<file path="src/rtl/if_stage_pkg.sv">
// Shared pipeline definitions used by the fetch stage: reset vector, stall-vector
// bit positions and the fetch-state encoding.
package if_stage_pkg;

   localparam logic [63:0] RESET_PC_DEFAULT = 64'h0000_0000_8000_0000;

   localparam int STALL_W    = 6;
   localparam int STALL_IF   = 0;
   localparam int STALL_ID   = 1;
   localparam int STALL_EX   = 2;
   localparam int STALL_MEM  = 3;
   localparam int STALL_WB   = 4;
   localparam int STALL_CTRL = 5;

   typedef enum logic [1:0] {
      FS_BOOT    = 2'd0,
      FS_RUN     = 2'd1,
      FS_HOLD_BR = 2'd2
   } fetch_state_e;

   // Instruction addresses are word aligned; low two bits are dropped.
   function automatic logic [63:0] align4(input logic [63:0] a);
      return a & ~64'h3;
   endfunction

endpackage

</file>
<file path="src/rtl/if_stage_if.sv">
// Instruction-SRAM read port between the fetch stage (master) and the SRAM (slave).
interface if_stage_if;
   logic        inst_sram_en;
   logic [63:0] inst_sram_addr;
   logic        inst_sram_ready;

   modport master (output inst_sram_en, output inst_sram_addr, input inst_sram_ready);
   modport slave  (input inst_sram_en, input inst_sram_addr, output inst_sram_ready);
endinterface

</file>
<file path="src/rtl/if_stage_pc_redirect_buf.sv">
// Holds a branch redirect that arrived while fetch was frozen and selects the
// next fetch PC when fetch advances.
module pc_redirect_buf
   import if_stage_pkg::*;
(
   input  logic        clk,
   input  logic        rst,
   input  logic        valid_i,
   input  logic        advance_i,
   input  logic        br_e_i,
   input  logic [63:0] br_addr_i,
   input  logic [63:0] pc_i,
   output logic [63:0] next_pc_o,
   output logic        pending_o
);

   logic        pend_q, pend_d;
   logic [63:0] pend_addr_q, pend_addr_d;

   always_comb begin
      pend_d      = pend_q;
      pend_addr_d = pend_addr_q;
      if (advance_i) begin
         pend_d = 1'b0;
      end else if (valid_i && br_e_i) begin
         // A newer redirect replaces any older one still waiting.
         pend_d      = 1'b1;
         pend_addr_d = align4(br_addr_i);
      end
   end

   always_comb begin
      if (br_e_i)
         next_pc_o = align4(br_addr_i);
      else if (pend_q)
         next_pc_o = pend_addr_q;
      else
         next_pc_o = pc_i + 64'd4;
   end

   assign pending_o = pend_q;

   always_ff @(posedge clk) begin
      if (rst) begin
         pend_q      <= 1'b0;
         pend_addr_q <= 64'd0;
      end else begin
         pend_q      <= pend_d;
         pend_addr_q <= pend_addr_d;
      end
   end

endmodule

</file>
<file path="src/rtl/if_stage.sv">
// RV64I instruction-fetch stage: PC generation, instruction-SRAM read issue,
// stall handling and deferred branch redirects.
module if_stage
   import if_stage_pkg::*;
#(
   parameter logic [63:0] RESET_PC = RESET_PC_DEFAULT
) (
   input  logic               clk,
   input  logic               rst,
   input  logic [STALL_W-1:0] stall,
   input  logic               br_e,
   input  logic [63:0]        br_addr,
   if_stage_if.master         sram,
   output logic               pc_valid,
   output logic [63:0]        pc,
   output logic               stallreq_if,
   output logic [63:0]        fetch_cnt
);

   fetch_state_e state_q, state_d;
   logic [63:0]  pc_q, pc_d;
   logic         valid_q, valid_d;
   logic [63:0]  cnt_q, cnt_d;
   logic         advance;
   logic [63:0]  next_pc;
   logic         pending;
   logic         unused_sigs;

   // Only the PC-freeze bit matters here; the rest belong to later stages.
   assign unused_sigs = ^{stall[STALL_W-1:1], pending};

   assign sram.inst_sram_en   = valid_q & ~rst;
   assign sram.inst_sram_addr = {pc_q[63:3], 3'b000};
   assign stallreq_if         = sram.inst_sram_en & ~sram.inst_sram_ready;
   assign advance             = valid_q & ~stall[STALL_IF] & ~stallreq_if;

   pc_redirect_buf u_redirect (
      .clk       (clk),
      .rst       (rst),
      .valid_i   (valid_q),
      .advance_i (advance),
      .br_e_i    (br_e),
      .br_addr_i (br_addr),
      .pc_i      (pc_q),
      .next_pc_o (next_pc),
      .pending_o (pending)
   );

   always_comb begin
      state_d = state_q;
      pc_d    = pc_q;
      valid_d = valid_q;
      cnt_d   = cnt_q;
      case (state_q)
         FS_BOOT: begin
            state_d = FS_RUN;
            pc_d    = RESET_PC;
            valid_d = 1'b1;
         end
         FS_RUN, FS_HOLD_BR: begin
            if (advance) begin
               pc_d    = next_pc;
               cnt_d   = cnt_q + 64'd1;
               state_d = FS_RUN;
            end else if (br_e) begin
               state_d = FS_HOLD_BR;
            end
         end
         default: begin
            state_d = FS_BOOT;
            valid_d = 1'b0;
         end
      endcase
   end

   always_ff @(posedge clk) begin
      if (rst) begin
         state_q <= FS_BOOT;
         pc_q    <= RESET_PC;
         valid_q <= 1'b0;
         cnt_q   <= 64'd0;
      end else begin
         state_q <= state_d;
         pc_q    <= pc_d;
         valid_q <= valid_d;
         cnt_q   <= cnt_d;
      end
   end

   assign pc        = pc_q;
   assign pc_valid  = valid_q;
   assign fetch_cnt = cnt_q;

endmodule

</file>
<file path="src/flat_wrapper.sv">
// flat-port wrapper written by rule: the top's interface ports become plain ports
module if_stage_flat import if_stage_pkg::*;
#(
   parameter logic [63:0] RESET_PC = RESET_PC_DEFAULT
)
  (clk, rst, stall, br_e, br_addr, pc_valid, pc, stallreq_if, fetch_cnt, sram_inst_sram_en, sram_inst_sram_addr, sram_inst_sram_ready);
  if_stage_if sram_i ();
  input  logic clk;
  input  logic rst;
  input  logic [STALL_W-1:0] stall;
  input  logic br_e;
  input  logic [63:0] br_addr;
  output logic pc_valid;
  output logic [63:0] pc;
  output logic stallreq_if;
  output logic [63:0] fetch_cnt;
  output wire logic [$bits(sram_i.inst_sram_en)-1:0] sram_inst_sram_en;
  output wire logic [$bits(sram_i.inst_sram_addr)-1:0] sram_inst_sram_addr;
  input wire logic [$bits(sram_i.inst_sram_ready)-1:0] sram_inst_sram_ready;
  assign sram_inst_sram_en = sram_i.inst_sram_en;
  assign sram_inst_sram_addr = sram_i.inst_sram_addr;
  assign sram_i.inst_sram_ready = sram_inst_sram_ready;
  if_stage #(.RESET_PC(RESET_PC)) u_core (.clk(clk), .rst(rst), .stall(stall), .br_e(br_e), .br_addr(br_addr), .sram(sram_i), .pc_valid(pc_valid), .pc(pc), .stallreq_if(stallreq_if), .fetch_cnt(fetch_cnt));
endmodule
</file>
<file path="config.mk">
export PLATFORM = ihp-sg13g2
export DESIGN_NAME = if_stage_flat
export DESIGN_NICKNAME = d
export VERILOG_FILES = /design/src/rtl/if_stage_pkg.sv /design/src/rtl/if_stage_if.sv /design/src/rtl/if_stage_pc_redirect_buf.sv /design/src/rtl/if_stage.sv /design/src/flat_wrapper.sv
export SDC_FILE = /design/constraint.sdc
export NUM_CORES = 1
export LEC_CHECK = 0
export ABC_AREA = 1
export BUFFER_PORTS_ARGS = -buffer_cell sg13g2_buf_4
export CORE_MARGIN = 35
export CORE_UTILIZATION = 55
export DETAILED_ROUTE_END_ITERATION = 8
export PLACE_DENSITY = 0.84
export SLEW_MARGIN = 20
export SYNTH_ARGS = -nofsm -noshare
export SYNTH_HDL_FRONTEND = slang
export SYNTH_SLANG_ARGS = --single-unit
</file>
<file path="constraint.sdc">
create_clock -name clk -period 3.1 [get_ports clk]
set_clock_uncertainty 0.2 [all_clocks]
set_input_delay 0.775 -clock clk [delete_from_list [all_inputs] [get_ports clk]]
set_output_delay 0.775 -clock clk [all_outputs]
set_load 0.1 [all_outputs]
</file>
==> results of run 1 <==
==> worst reg2reg max path, delay by kind of cell (launching register included) <==
| family | cells | stage delay [ns] |
|---|---|---|
| buffers and inverters | 2 | 0.17 |
| AO/OA/AOI/OAI | 3 | 0.24 |
| flip-flops | 1 | 0.23 |
| XOR/XNOR | 1 | 0.09 |
| AND/OR/NAND/NOR | 13 | 1.86 |
==> worst max-delay path by stage <==
stage | start | end | slack (ns) | depth (start not counted)
after floorplan | rst | u_core.fetch_cnt[59]$_SDFFE_PP0P_ | 0.1 | 19
after global placement | rst | u_core.fetch_cnt[59]$_SDFFE_PP0P_ | 0.09 | 18
after detailed placement | rst | u_core.fetch_cnt[59]$_SDFFE_PP0P_ | 0.05 | 18
after CTS | u_core.pc[3]$_SDFFE_PP0P_ | u_core.pc[60]$_SDFFE_PP0P_ | 0.15 | 17
after global routing | u_core.pc[3]$_SDFFE_PP0P_ | u_core.pc[63]$_SDFFE_PP0P_ | 0.02 | 17
final | u_core.pc[3]$_SDFFE_PP0P_ | u_core.pc[57]$_SDFFE_PP0P_ | 0.18 | 19
==> synth_stat cells <==
cell type | number | share of area (%)
a21oi_1 | 224 | 9.7
dfrbpq_1 | 192 | 45
nand2_1 | 188 | 6.5
inv_1 | 186 | 4.9
o21ai_1 | 155 | 6.7
buf_1 | 138 | 4.8
nor2_1 | 98 | 3.4
nand3_1 | 79 | 3.4
nor3_1 | 70 | 3.0
nand2b_1 | 65 | 2.8
nor2b_1 | 16 | 0.70
nand4_1 | 15 | 0.78
nor3_2 | 15 | 1.2
xnor2_1 | 15 | 1.0
and2_1 | 11 | 0.48
xor2_1 | 11 | 0.77
buf_8 | 9 | 1.0
nor4_1 | 9 | 0.47
and3_1 | 8 | 0.49
a21o_1 | 6 | 0.37
nand2_2 | 6 | 0.31
inv_2 | 5 | 0.17
nand3b_1 | 5 | 0.30
nor4_2 | 4 | 0.42
a221oi_1 | 3 | 0.21
nor2_2 | 3 | 0.16
nor2b_2 | 3 | 0.18
a21oi_2 | 2 | 0.14
a22oi_1 | 2 | 0.10
buf_2 | 2 | 0.087
inv_4 | 1 | 0.052
tiehi | 1 | 0.035
tielo | 1 | 0.035
==> registers in the layout, indices dropped and copies added (netlist names) <==
signal,flops
u_core.fetch_cnt,64
u_core.pc,62
u_core.u_redirect.pend_addr_q,62
u_core.state_q,2
u_core.pc_valid,1
u_core.u_redirect.pending_o,1
==> layout make-up <==
| cell class | count | area [um2] | share of cell area, % |
|---|---|---|---|
| sequential | 192 | 9410 | 34.5 |
| multi-input combinational | 1013 | 9160 | 33.6 |
| timing repair buffer | 384 | 4710 | 17.3 |
| clock buffer | 49 | 1500 | 5.52 |
| tie | 197 | 1430 | 5.24 |
| inverter | 192 | 1060 | 3.89 |
==> metal layers <==
layer	wire, um	vias to the layer above
Metal1	-	5933
Metal2	28400	5316
Metal3	23600	438
Metal4	2390	8
Metal5	38	-
==> cells by family (layout without fill, tap and decap cells) <==
| kind of cell | after synthesis | count (layout) | synth area share [%] |
|---|---|---|---|
| simple gates | 595 | 595 | 24.7 |
| flops | 192 | 192 | 45.1 |
| compound gates | 392 | 392 | 17.3 |
| buf+inv | 341 | 625 | 11.0 |
| xor+xnor | 26 | 26 | 1.81 |
| other cells | 2 | 197 | 0.0696 |
==> stage by stage <==
step	utilization, %	total power, uW	hold WS (ns)
floorplan	-	4050	0.0664
detailed placement	70.0	4280	0.0790
finish	74.2	6560	0.0871
global placement	70.0	4260	0.0757
global route	74.2	6750	0.104
CTS	74.1	6580	0.0876
==> timing repair <==
| item | 4_1_cts | 5_1_grt |
|---|---|---|
| resized for setup | 0 | 2 |
| setup endpoints to repair | 0 | 13 |
| setup buffers | 0 | 3 |
==> where the power goes <==
group          switching, uW  internal (uW)
logic                    501            212
clock network            768           1530
registers               57.3           3490
total                   1330           5240
==> summary.md, run 1 <==
| Metric | Value |
|---|---|
| CTS max path bufs | `3` |
| Crit-path slowest cell | `nor4_1` |
| Detail Placement HPWL | `~44000 um` |
| Worst Path Required | `between 3 and 4 ns` |
| Final setup viols | `0` |
| CP Capture Type | `register` |
| Placed cell area | `25700 um2` |
| Share of cells above drive strength 1 | `between 10% and 20%` |
| Pleak | `0.773 uW` |
| Dpl cells | `approximately 2000` |
| Critical path fanouts, max | `5` |
| Period utilization | `a little over nine tenths` |
| Yosys cell types | `33` |
| Initial Utilization | `approximately 57%` |
| Chip Width | `around 260 um` |
| RSZ-0062 raised after global routing | `false` |
| GRT Overall Usage | `under 10%` |
| Layout Nets | `approximately 2100` |
| IO buf count | `about 260` |
| Global Route Metal4 Usage | `less than 1%` |
| Synth Register Bits | `about 190` |
| Hold Path End | `u_core.u_redirect.pend_addr_q[11]$_SDFFE_PP0P_` |
| HP Class | `register to register` |
| Ant. Diodes | `0` |
| CP peak stage delay | `0.33 ns` |
| Startpoint types | `register` |
| Root buf cell | `buf_8` |
| Layout area overhead | `30.8%` |
| Core area | `~37000 um2` |
| Delay-heaviest family, CP | `simple AND/OR/NAND/NOR gates` |
| WS Path Type | `register to register` |
| Largest net degree at the start of global routing | `17` |
| Vias | `11700` |
| Fmax | `approximately 340 MHz` |
| Std-Cell Rows | `50` |
| Worst Hold Launch | `u_core.u_redirect.pend_addr_q[11]$_SDFFE_PP0P_` |
| Pins Over Slew Limit | `0` |
| Initial DRC count | `737` |
| H-tree depth | `5` |
| Tmin final | `just under 3 ns` |
| GRT overflow | `0` |
| Synth warn | `1` |
| Failing checks | `max-fanout violations` |
| VDD IR-drop max | `between 4000 and 5000 uV` |
| Register area share after synthesis | `between 40% and 50%` |
| Hold Vio Cnt, Final | `0` |
| DRC Markers | `0` |
| Metal2 Usage GRT | `between 20% and 30%` |
| CP Cell Sequence | `nand2_2 -> nor3_2 -> nand4_1 -> buf_4 -> nor2_2 -> inv_2 -> nor3_2 -> nand2_1 -> nor2_1 -> nand2_1 -> nor2_1 -> nand3_1 -> nor4_1 -> nand2b_1 -> xnor2_1 -> nand2_1 -> a21oi_1 -> o21ai_1 -> a21oi_1` |
| Busiest layer in global routing | `Metal2` |
| Pwr/cell area | `241 nW/um2` |
| Pre-CTS setup slack | `approximately 0.05 ns` |
| Reg2Reg Launch Point | `u_core.pc[3]$_SDFFE_PP0P_` |
| Worst setup margin | `0.181 ns` |
| First-pass GRT wire length | `81200 um` |
| Worst-case reg-to-reg path depth | `19` |
| Wirelength per Cell | `26.8 um` |
| Drt pass-1 iters | `4` |
| Sink Count | `roughly 190` |
| Chip height | `approximately 260 um` |
| Via density per instance | `5.77` |
| Commonest non-fill, non-tap cell in the layout | `buf_4` |
| Initial antenna violation count | `0` |
| Max-fanout violation count | `1` |
| Reg2reg end | `u_core.pc[57]$_SDFFE_PP0P_` |
| Crit path DAT | `2.97 ns` |
| # hold bufs at CTS | `0` |
| Fill cell count | `~1700` |
| Status | `finished with violations` |
| Clock insertion delay at the later pin of the skew report | `between 0.3 and 0.4 ns` |
| Tapcells | `0` |
| Mapped Cells | `about 1500` |
| CTS buffer count | `between 40 and 50` |
| Finished Cell Area | `~27000 um2` |
| Final TNS setup | `0 ns` |
| WL final | `about 54000 um` |
| Max cap viols | `0` |
| Post-route ant nets | `0` |
| Syn Area/Cell | `between 10 and 15 um2` |
| Vias in the first global route | `approximately 11000` |
| Sum of buffers and inverters on the critical path | `2` |
| Worst hold path cell count | `2` |
| Clk pin slew, worst setup/hold paths | `0.03 ns` |
| Most used cell, CP | `nand2_1` |
| Gp weighted congestion | `0.586` |
| Ports | `around 270` |
| Metal3 Usage GRT | `around 15%` |
| Die footprint | `approximately 70000 um2` |
| Most frequent cells in the layout | `261 x buf_4, 224 x a21oi_1, 192 x dfrbpq_1, 192 x tiehi, 188 x nand2_1` |
| Reg-to-reg slack, setup | `0.18 ns` |
| Netlist Area Pre-Place | `between 20000 and 25000 um2` |
| Worst Tran Pin Value | `~0.42 ns` |
| Post-Layout Cell Count | `2027` |
| Slew HR | `~83%` |
| CTS tree | `built` |
No activity file was read; power rests on OpenSTA's default activity.
==> run 2, diff against run 1 <==
--- a/config.mk
+++ b/config.mk
@@ -11,6 +11,7 @@
 export CORE_UTILIZATION = 55
 export DETAILED_ROUTE_END_ITERATION = 8
 export PLACE_DENSITY = 0.84
+export SETUP_SLACK_MARGIN = 0.4
 export SLEW_MARGIN = 20
 export SYNTH_ARGS = -nofsm -noshare
 export SYNTH_HDL_FRONTEND = slang
==> run 2 against run 1 <==
The run still ends with max-fanout violations unresolved. Worst setup slack gained 0.27 ns. Combinational power barely moved. Power hardly changed. Clock power is essentially flat. Flip-flop and latch count unchanged. First-iteration DRC count rose by 12%. Count of clock-buffer cells in the layout unchanged. Maximum frequency up 10%. Die area is the same. Largest cell class unchanged. Highest routed layer is now Metal4.
==> summary.md, run 2 (same netlist as run 1, synthesis figures left out) <==
| Metric | Value |
|---|---|
| Status | `finished with violations` |
| Failing checks | `max-fanout violations` |
| Drt pass-1 iters | `5` |
| Wirelength per Cell | `between 20 and 30 um` |
| CTS buffer count | `49` |
| Most frequent cells in the layout | `256 x buf_4, 222 x a21oi_1, 192 x tiehi` |
| Max cap viols | `0` |
| Root buf cell | `buf_8` |
| Commonest non-fill, non-tap cell in the layout | `buf_4` |
| Worst setup margin | `0.451 ns` |
| IO buf count | `approximately 260` |
| Max reg flops | `64` |
| Tmin final | `about 2.6 ns` |
| Via density per instance | `approximately 5.7` |
| Initial Utilization | `a little under three fifths` |
| Critical path fanouts, max | `4` |
| Placed cell area | `25700 um2` |
| Pre-CTS setup slack | `between 0.06 and 0.07 ns` |
| Vias in the first global route | `roughly 11000` |
| Vias | `about 12000` |
| Crit path DAT | `approximately 2.7 ns` |
| CTS max path bufs | `3` |
| Final TNS setup | `0 ns` |
| GRT Overall Usage | `about a tenth` |
| Tapcells | `0` |
| Initial antenna violation count | `0` |
| WL final | `approximately 55000 um` |
| Core area | `between 30000 and 40000 um2` |
| Chip Width | `~260 um` |
| CP peak stage delay | `around 0.21 ns` |
| Sum of buffers and inverters on the critical path | `5` |
| Pwr/cell area | `235 nW/um2` |
| Ant. Diodes | `0` |
| H-tree depth | `5` |
| Hold Vio Cnt, Final | `0` |
| Period utilization | `a little under nine tenths` |
| GRT overflow | `0` |
| Startpoint types | `register` |
| Slew HR | `approximately 83%` |
| Share of cells above drive strength 1 | `about 19%` |
| Post-route ant nets | `0` |
| Delay-heaviest family, CP | `simple AND/OR/NAND/NOR gates` |
| Clock insertion delay at the later pin of the skew report | `about 0.37 ns` |
| CP Capture Type | `register` |
| CP Cell Sequence | `nand2_2 -> nor3_2 -> nand4_1 -> buf_4 -> nor3_2 -> nand4_1 -> nor3_2 -> buf_1 -> nand4_1 -> buf_2 -> nor3_2 -> nand3_1 -> buf_4 -> nor3_2 -> buf_1 -> nand2_1 -> nand3_1 -> nand2_1 -> nand3_1 -> a21oi_1` |
| Worst Tran Pin Value | `0.431 ns` |
| Final setup viols | `0` |
| Fmax | `between 300 and 400 MHz` |
| Crit-path slowest cell | `nand4_1` |
| DRC Markers | `0` |
| First-pass GRT wire length | `approximately 80000 um` |
| Sink Count | `~190` |
| Largest net degree at the start of global routing | `17` |
| Ports | `between 200 and 300` |
| Std-Cell Rows | `50` |
| VDD IR-drop max | `approximately 10000 uV` |
| Worst Path Required | `about 3.1 ns` |
| Pleak | `about 0.74 uW` |
| Gp weighted congestion | `around 0.59` |
| Max-fanout violation count | `1` |
| RSZ-0062 raised after global routing | `true` |
| WS Path Type | `register to register` |
| Chip height | `between 200 and 300 um` |
| Layout area overhead | `34.0%` |
| Die footprint | `between 70000 and 80000 um2` |
| Initial DRC count | `825` |
| Fill cell count | `approximately 1600` |
| Most used cell, CP | `nor3_2` |
| HP Class | `register to register` |
| Layout Nets | `2166` |
| CTS tree | `built` |
| Pins Over Slew Limit | `0` |
| Finished Cell Area | `between 20000 and 30000 um2` |
| Detail Placement HPWL | `between 40000 and 50000 um` |
| Clk pin slew, worst setup/hold paths | `approximately 0.030 ns` |
## run 2: path summary, 6_finish.rpt
| path | from | end | slack [ns] | cells past startpoint |
|---|---|---|---|---|
| max reg2reg | u_core.pc[3]$_SDFFE_PP0P_ | u_core.pc[59]$_SDFFE_PP0P_ | 0.45 | 20 |
| max | u_core.pc[3]$_SDFFE_PP0P_ | u_core.pc[59]$_SDFFE_PP0P_ | 0.45 | 20 |
| min | u_core.u_redirect.pend_addr_q[19]$_SDFFE_PP0P_ | u_core.u_redirect.pend_addr_q[19]$_SDFFE_PP0P_ | 0.09 | 2 |
| min reg2reg | u_core.u_redirect.pend_addr_q[19]$_SDFFE_PP0P_ | u_core.u_redirect.pend_addr_q[19]$_SDFFE_PP0P_ | 0.09 | 2 |
## run 2: per-layer routing
layer / share of wire (%) / wire [um] / up-vias / global-route usage [%]
Metal1: - / - / 6052 / -
Metal2: 52 / 28500 / 5459 / 24.6
Metal3: 43 / 23900 / 443 / 15.2
Metal4: 4.9 / 2720 / 0 / 0.324
Metal5: 0 / 0 / - / 0
## run 2: final cells by class
class	count	area [um2]	share of cell area, %
clock buffers	49	1500	5.38
inverters	192	1060	3.80
multi-input cells	1013	9360	33.5
flip-flops and latches	192	9420	33.7
tie cells	197	1430	5.12
repair buffers	447	5180	18.5
## run 2: worst min-delay path: stages (launching register included)
cell      delay (ns)
dfrbpq_1        0.17
inv_1           0.03
a21oi_1         0.05
## run 2: metrics by stage
step	power (uW)	utilization (%)	hold WS [ns]	std cells
after detailed placement	4280	69.9	0.0784	1971
final	6570	76.1	0.0879	2090
after global placement	4260	69.9	0.0763	1971
after CTS	6570	74.2	0.0864	2026
after global routing	6750	76.1	0.0966	2090
after floorplan	4050	-	0.0664	1743
## run 2: what timing repair did
| item | CTS | global route |
|---|---|---|
| pin swaps | 6 | 49 |
| hold buffers | 0 | 0 |
| gates resized for setup | 7 | 39 |
| endpoints found under the setup margin | 23 | 42 |
| setup buffers | 6 | 64 |
| gates cloned | 0 | 0 |
## run 2: report_power, final
part | internal [uW] | switching [uW]
Clock | 1530 | 764
Combinational | 212 | 502
Sequential | 3500 | 58.8
==> run 3, diff against run 2 <==
--- a/config.mk
+++ b/config.mk
@@ -10,6 +10,7 @@
 export CORE_MARGIN = 35
 export CORE_UTILIZATION = 55
 export DETAILED_ROUTE_END_ITERATION = 8
+export MAX_ROUTING_LAYER = Metal4
 export PLACE_DENSITY = 0.84
 export SETUP_SLACK_MARGIN = 0.4
 export SLEW_MARGIN = 20
==> run 3 against run 2 <==
The run still ends with max-fanout violations unresolved. First-iteration DRC count decreased by 11%. Sequential power about the same. Combinational power about the same. Core utilization shrank 0.059 points. Non-clock buffer count down 1. Count of clock-buffer cells in the layout did not move. Routed wire length down 0.19%. Highest routed layer unchanged.
==> summary.md, run 3 (same netlist as run 1, synthesis figures left out) <==
| Metric | Value |
|---|---|
| Status | `finished with violations` |
| Failing checks | `max-fanout violations` |
| Std-Cell Rows | `50` |
| Drt pass-1 iters | `5` |
| WL Metal4 | `about 2800 um` |
| Worst hold path cell count | `2` |
| Core area | `around 37000 um2` |
| Chip height | `about 260 um` |
| Ant. Diodes | `0` |
| Max reg flops | `64` |
| Vias | `11900` |
| DRC Markers | `0` |
| Largest net degree at the start of global routing | `17` |
| Chip Width | `about 260 um` |
| Pins Over Slew Limit | `0` |
| Clock insertion delay at the later pin of the skew report | `between 0.3 and 0.4 ns` |
| Max Used Layer | `Metal4` |
| Ports | `around 270` |
| Wirelength per Cell | `roughly 26 um` |
| NetSw | `roughly 1300 uW` |
| Finished Cell Area | `~28000 um2` |
| Most used cell, CP | `nor3_2` |
| Final TNS setup | `0 ns` |
| Detail Placement HPWL | `approximately 44000 um` |
| Initial DRC count | `738` |
| CP peak stage delay | `0.21 ns` |
| Clock Power Share | `35.0%` |
| Crit path DAT | `2.69 ns` |
| Root buf cell | `buf_8` |
| GRT overflow | `0` |
| First-pass GRT wire length | `between 80000 and 90000 um` |
| Fill cell count | `1660` |
| Die footprint | `~70000 um2` |
| Reg2reg end | `u_core.pc[63]$_SDFFE_PP0P_` |
| Internal Pwr Total | `5240 uW` |
| CP Capture Type | `register` |
| IO buf count | `roughly 260` |
| Initial antenna violation count | `0` |
| Reg-to-reg slack, setup | `approximately 0.45 ns` |
| Layout area overhead | `33.9%` |
| GRT Overall Usage | `between 10% and 20%` |
| Tmin final | `2.65 ns` |
| Tapcells | `0` |
| Crit-path slowest cell | `dfrbpq_2` |
| Startpoint types | `register` |
| Period utilization | `between 80% and 90%` |
| Layout Nets | `~2200` |
| Comb power frac | `about 11%` |
| Combined area of the multi-input logic cells | `around 9300 um2` |
| Hold Path End | `u_core.u_redirect.pend_addr_q[12]$_SDFFE_PP0P_` |
| Via density per instance | `about 5.7` |
| Share of cells above drive strength 1 | `between 15 and 20%` |
| Commonest non-fill, non-tap cell in the layout | `buf_4` |
| Critical path fanouts, max | `4` |
| Worst Path Required | `3.14 ns` |
| Reg2Reg Launch Point | `u_core.pc[5]$_SDFFE_PP0P_` |
| Initial Utilization | `around 57%` |
| Sum of buffers and inverters on the critical path | `5` |
| Delay-heaviest family, CP | `simple AND/OR/NAND/NOR gates` |
| Switching share of power | `slightly above 20%` |
| DR WL Metal3 | `between 20000 and 25000 um` |
| Fmax | `about 380 MHz` |
| Post-route ant nets | `0` |
| RSZ-0062 raised after global routing | `true` |
| Worst Hold Launch | `u_core.u_redirect.pend_addr_q[12]$_SDFFE_PP0P_` |
| Vias in the first global route | `roughly 11000` |
| Worst Tran Pin Value | `around 0.44 ns` |
| CTS tree | `built` |
| Metal2 Wirelength | `28500 um` |
| HP Class | `register to register` |
| Max-fanout violation count | `1` |
| Reg area | `around 9400 um2` |
| CP Cell Sequence | `inv_2 -> nor3_2 -> nand4_1 -> buf_4 -> nor3_2 -> nand4_1 -> nor3_2 -> buf_1 -> nand4_1 -> buf_2 -> nor3_2 -> nand3_1 -> buf_4 -> nor3_2 -> nand3_1 -> nand2_1 -> nand2_1 -> nand2_1 -> nand2_2 -> a21oi_2` |
| CTS buffer count | `just under 50` |
| Sink Count | `192` |
| WS Path Type | `register to register` |
| Gp weighted congestion | `~0.74` |
| Placed cell area | `25700 um2` |
| VDD IR-drop max | `10400 uV` |
| Final setup viols | `0` |
| Sequential share of power | `54.1%` |
| H-tree depth | `5` |
| Hold Vio Cnt, Final | `0` |
| Pwr/cell area | `235 nW/um2` |
| WL final | `55000 um` |
| Clk pin slew, worst setup/hold paths | `~0.030 ns` |
| CTS max path bufs | `3` |
| Pleak | `roughly 0.74 uW` |
| Most frequent cells in the layout | `256 x buf_4, 222 x a21oi_1, 192 x tiehi` |
| Max cap viols | `0` |
| Worst-case reg-to-reg path depth | `20` |
| Slew HR | `82.4%` |
==> run 3: final cells by class <==
cell class | instances | share of cell area [%]
clock buffer | 49 | 5.39
inverter | 192 | 3.81
multi-input combinational | 1013 | 33.5
sequential | 192 | 33.7
tie | 197 | 5.12
timing repair buffer | 446 | 18.5
==> run 3: worst max path at each step <==
stage	slack [ns]	depth (start not counted)	startpoint	to
2_1_floorplan	0.12	19	rst	u_core.fetch_cnt[59]$_SDFFE_PP0P_
3_3_place_gp	0.14	18	rst	u_core.fetch_cnt[61]$_SDFFE_PP0P_
3_5_place_dp	0.07	18	rst	u_core.fetch_cnt[61]$_SDFFE_PP0P_
4_1_cts	0.41	19	u_core.pc[3]$_SDFFE_PP0P_	u_core.pc[57]$_SDFFE_PP0P_
5_1_grt	0.25	20	u_core.pc[5]$_SDFFE_PP0P_	u_core.pc[59]$_SDFFE_PP0P_
6_report	0.45	20	u_core.pc[5]$_SDFFE_PP0P_	u_core.pc[63]$_SDFFE_PP0P_
==> run 3: routing by layer <==
metal,global-route usage (%),up-vias
Metal5,-,-
Metal4,0.324,0
Metal3,15.2,450
Metal2,24.6,5409
Metal1,-,6059
==> run 3: tightest hold or removal path, stage by stage (launching register included) <==
cell,delay (ns)
dfrbpq_1,0.17
inv_1,0.03
a21oi_1,0.05
==> run 3: what timing repair did <==
| item | in CTS | in global routing |
|---|---|---|
| cloned | 0 | 0 |
| hold buffers | 0 | 0 |
| setup endpoints to repair | 23 | 42 |
| gates resized for setup | 7 | 36 |
| pin swaps | 6 | 44 |
| setup buffers | 6 | 63 |
==> run 3: power groups by stage <==
stage	sequential [uW]	combinational (uW)	clock (uW)
after floorplan	3650	400	0
after global placement	3580	682	0
after detailed placement	3580	695	0
after CTS	3550	700	2320
after global routing	3560	771	2420
final	3550	715	2300
==> run 3: stage by stage <==
stage               power, uW  util (%)  worst slack, ns  instances  hold WS, ns
CTS                      6570      74.2            0.412       2026       0.0864
finish                   6570      76.0            0.449       2089       0.0855
floorplan                4050         -            0.116       1743       0.0664
detailed placement       4280      69.9           0.0696       1971       0.0784
global route             6750      76.0            0.246       2089       0.0966
global placement         4260      69.9            0.139       1971       0.0763
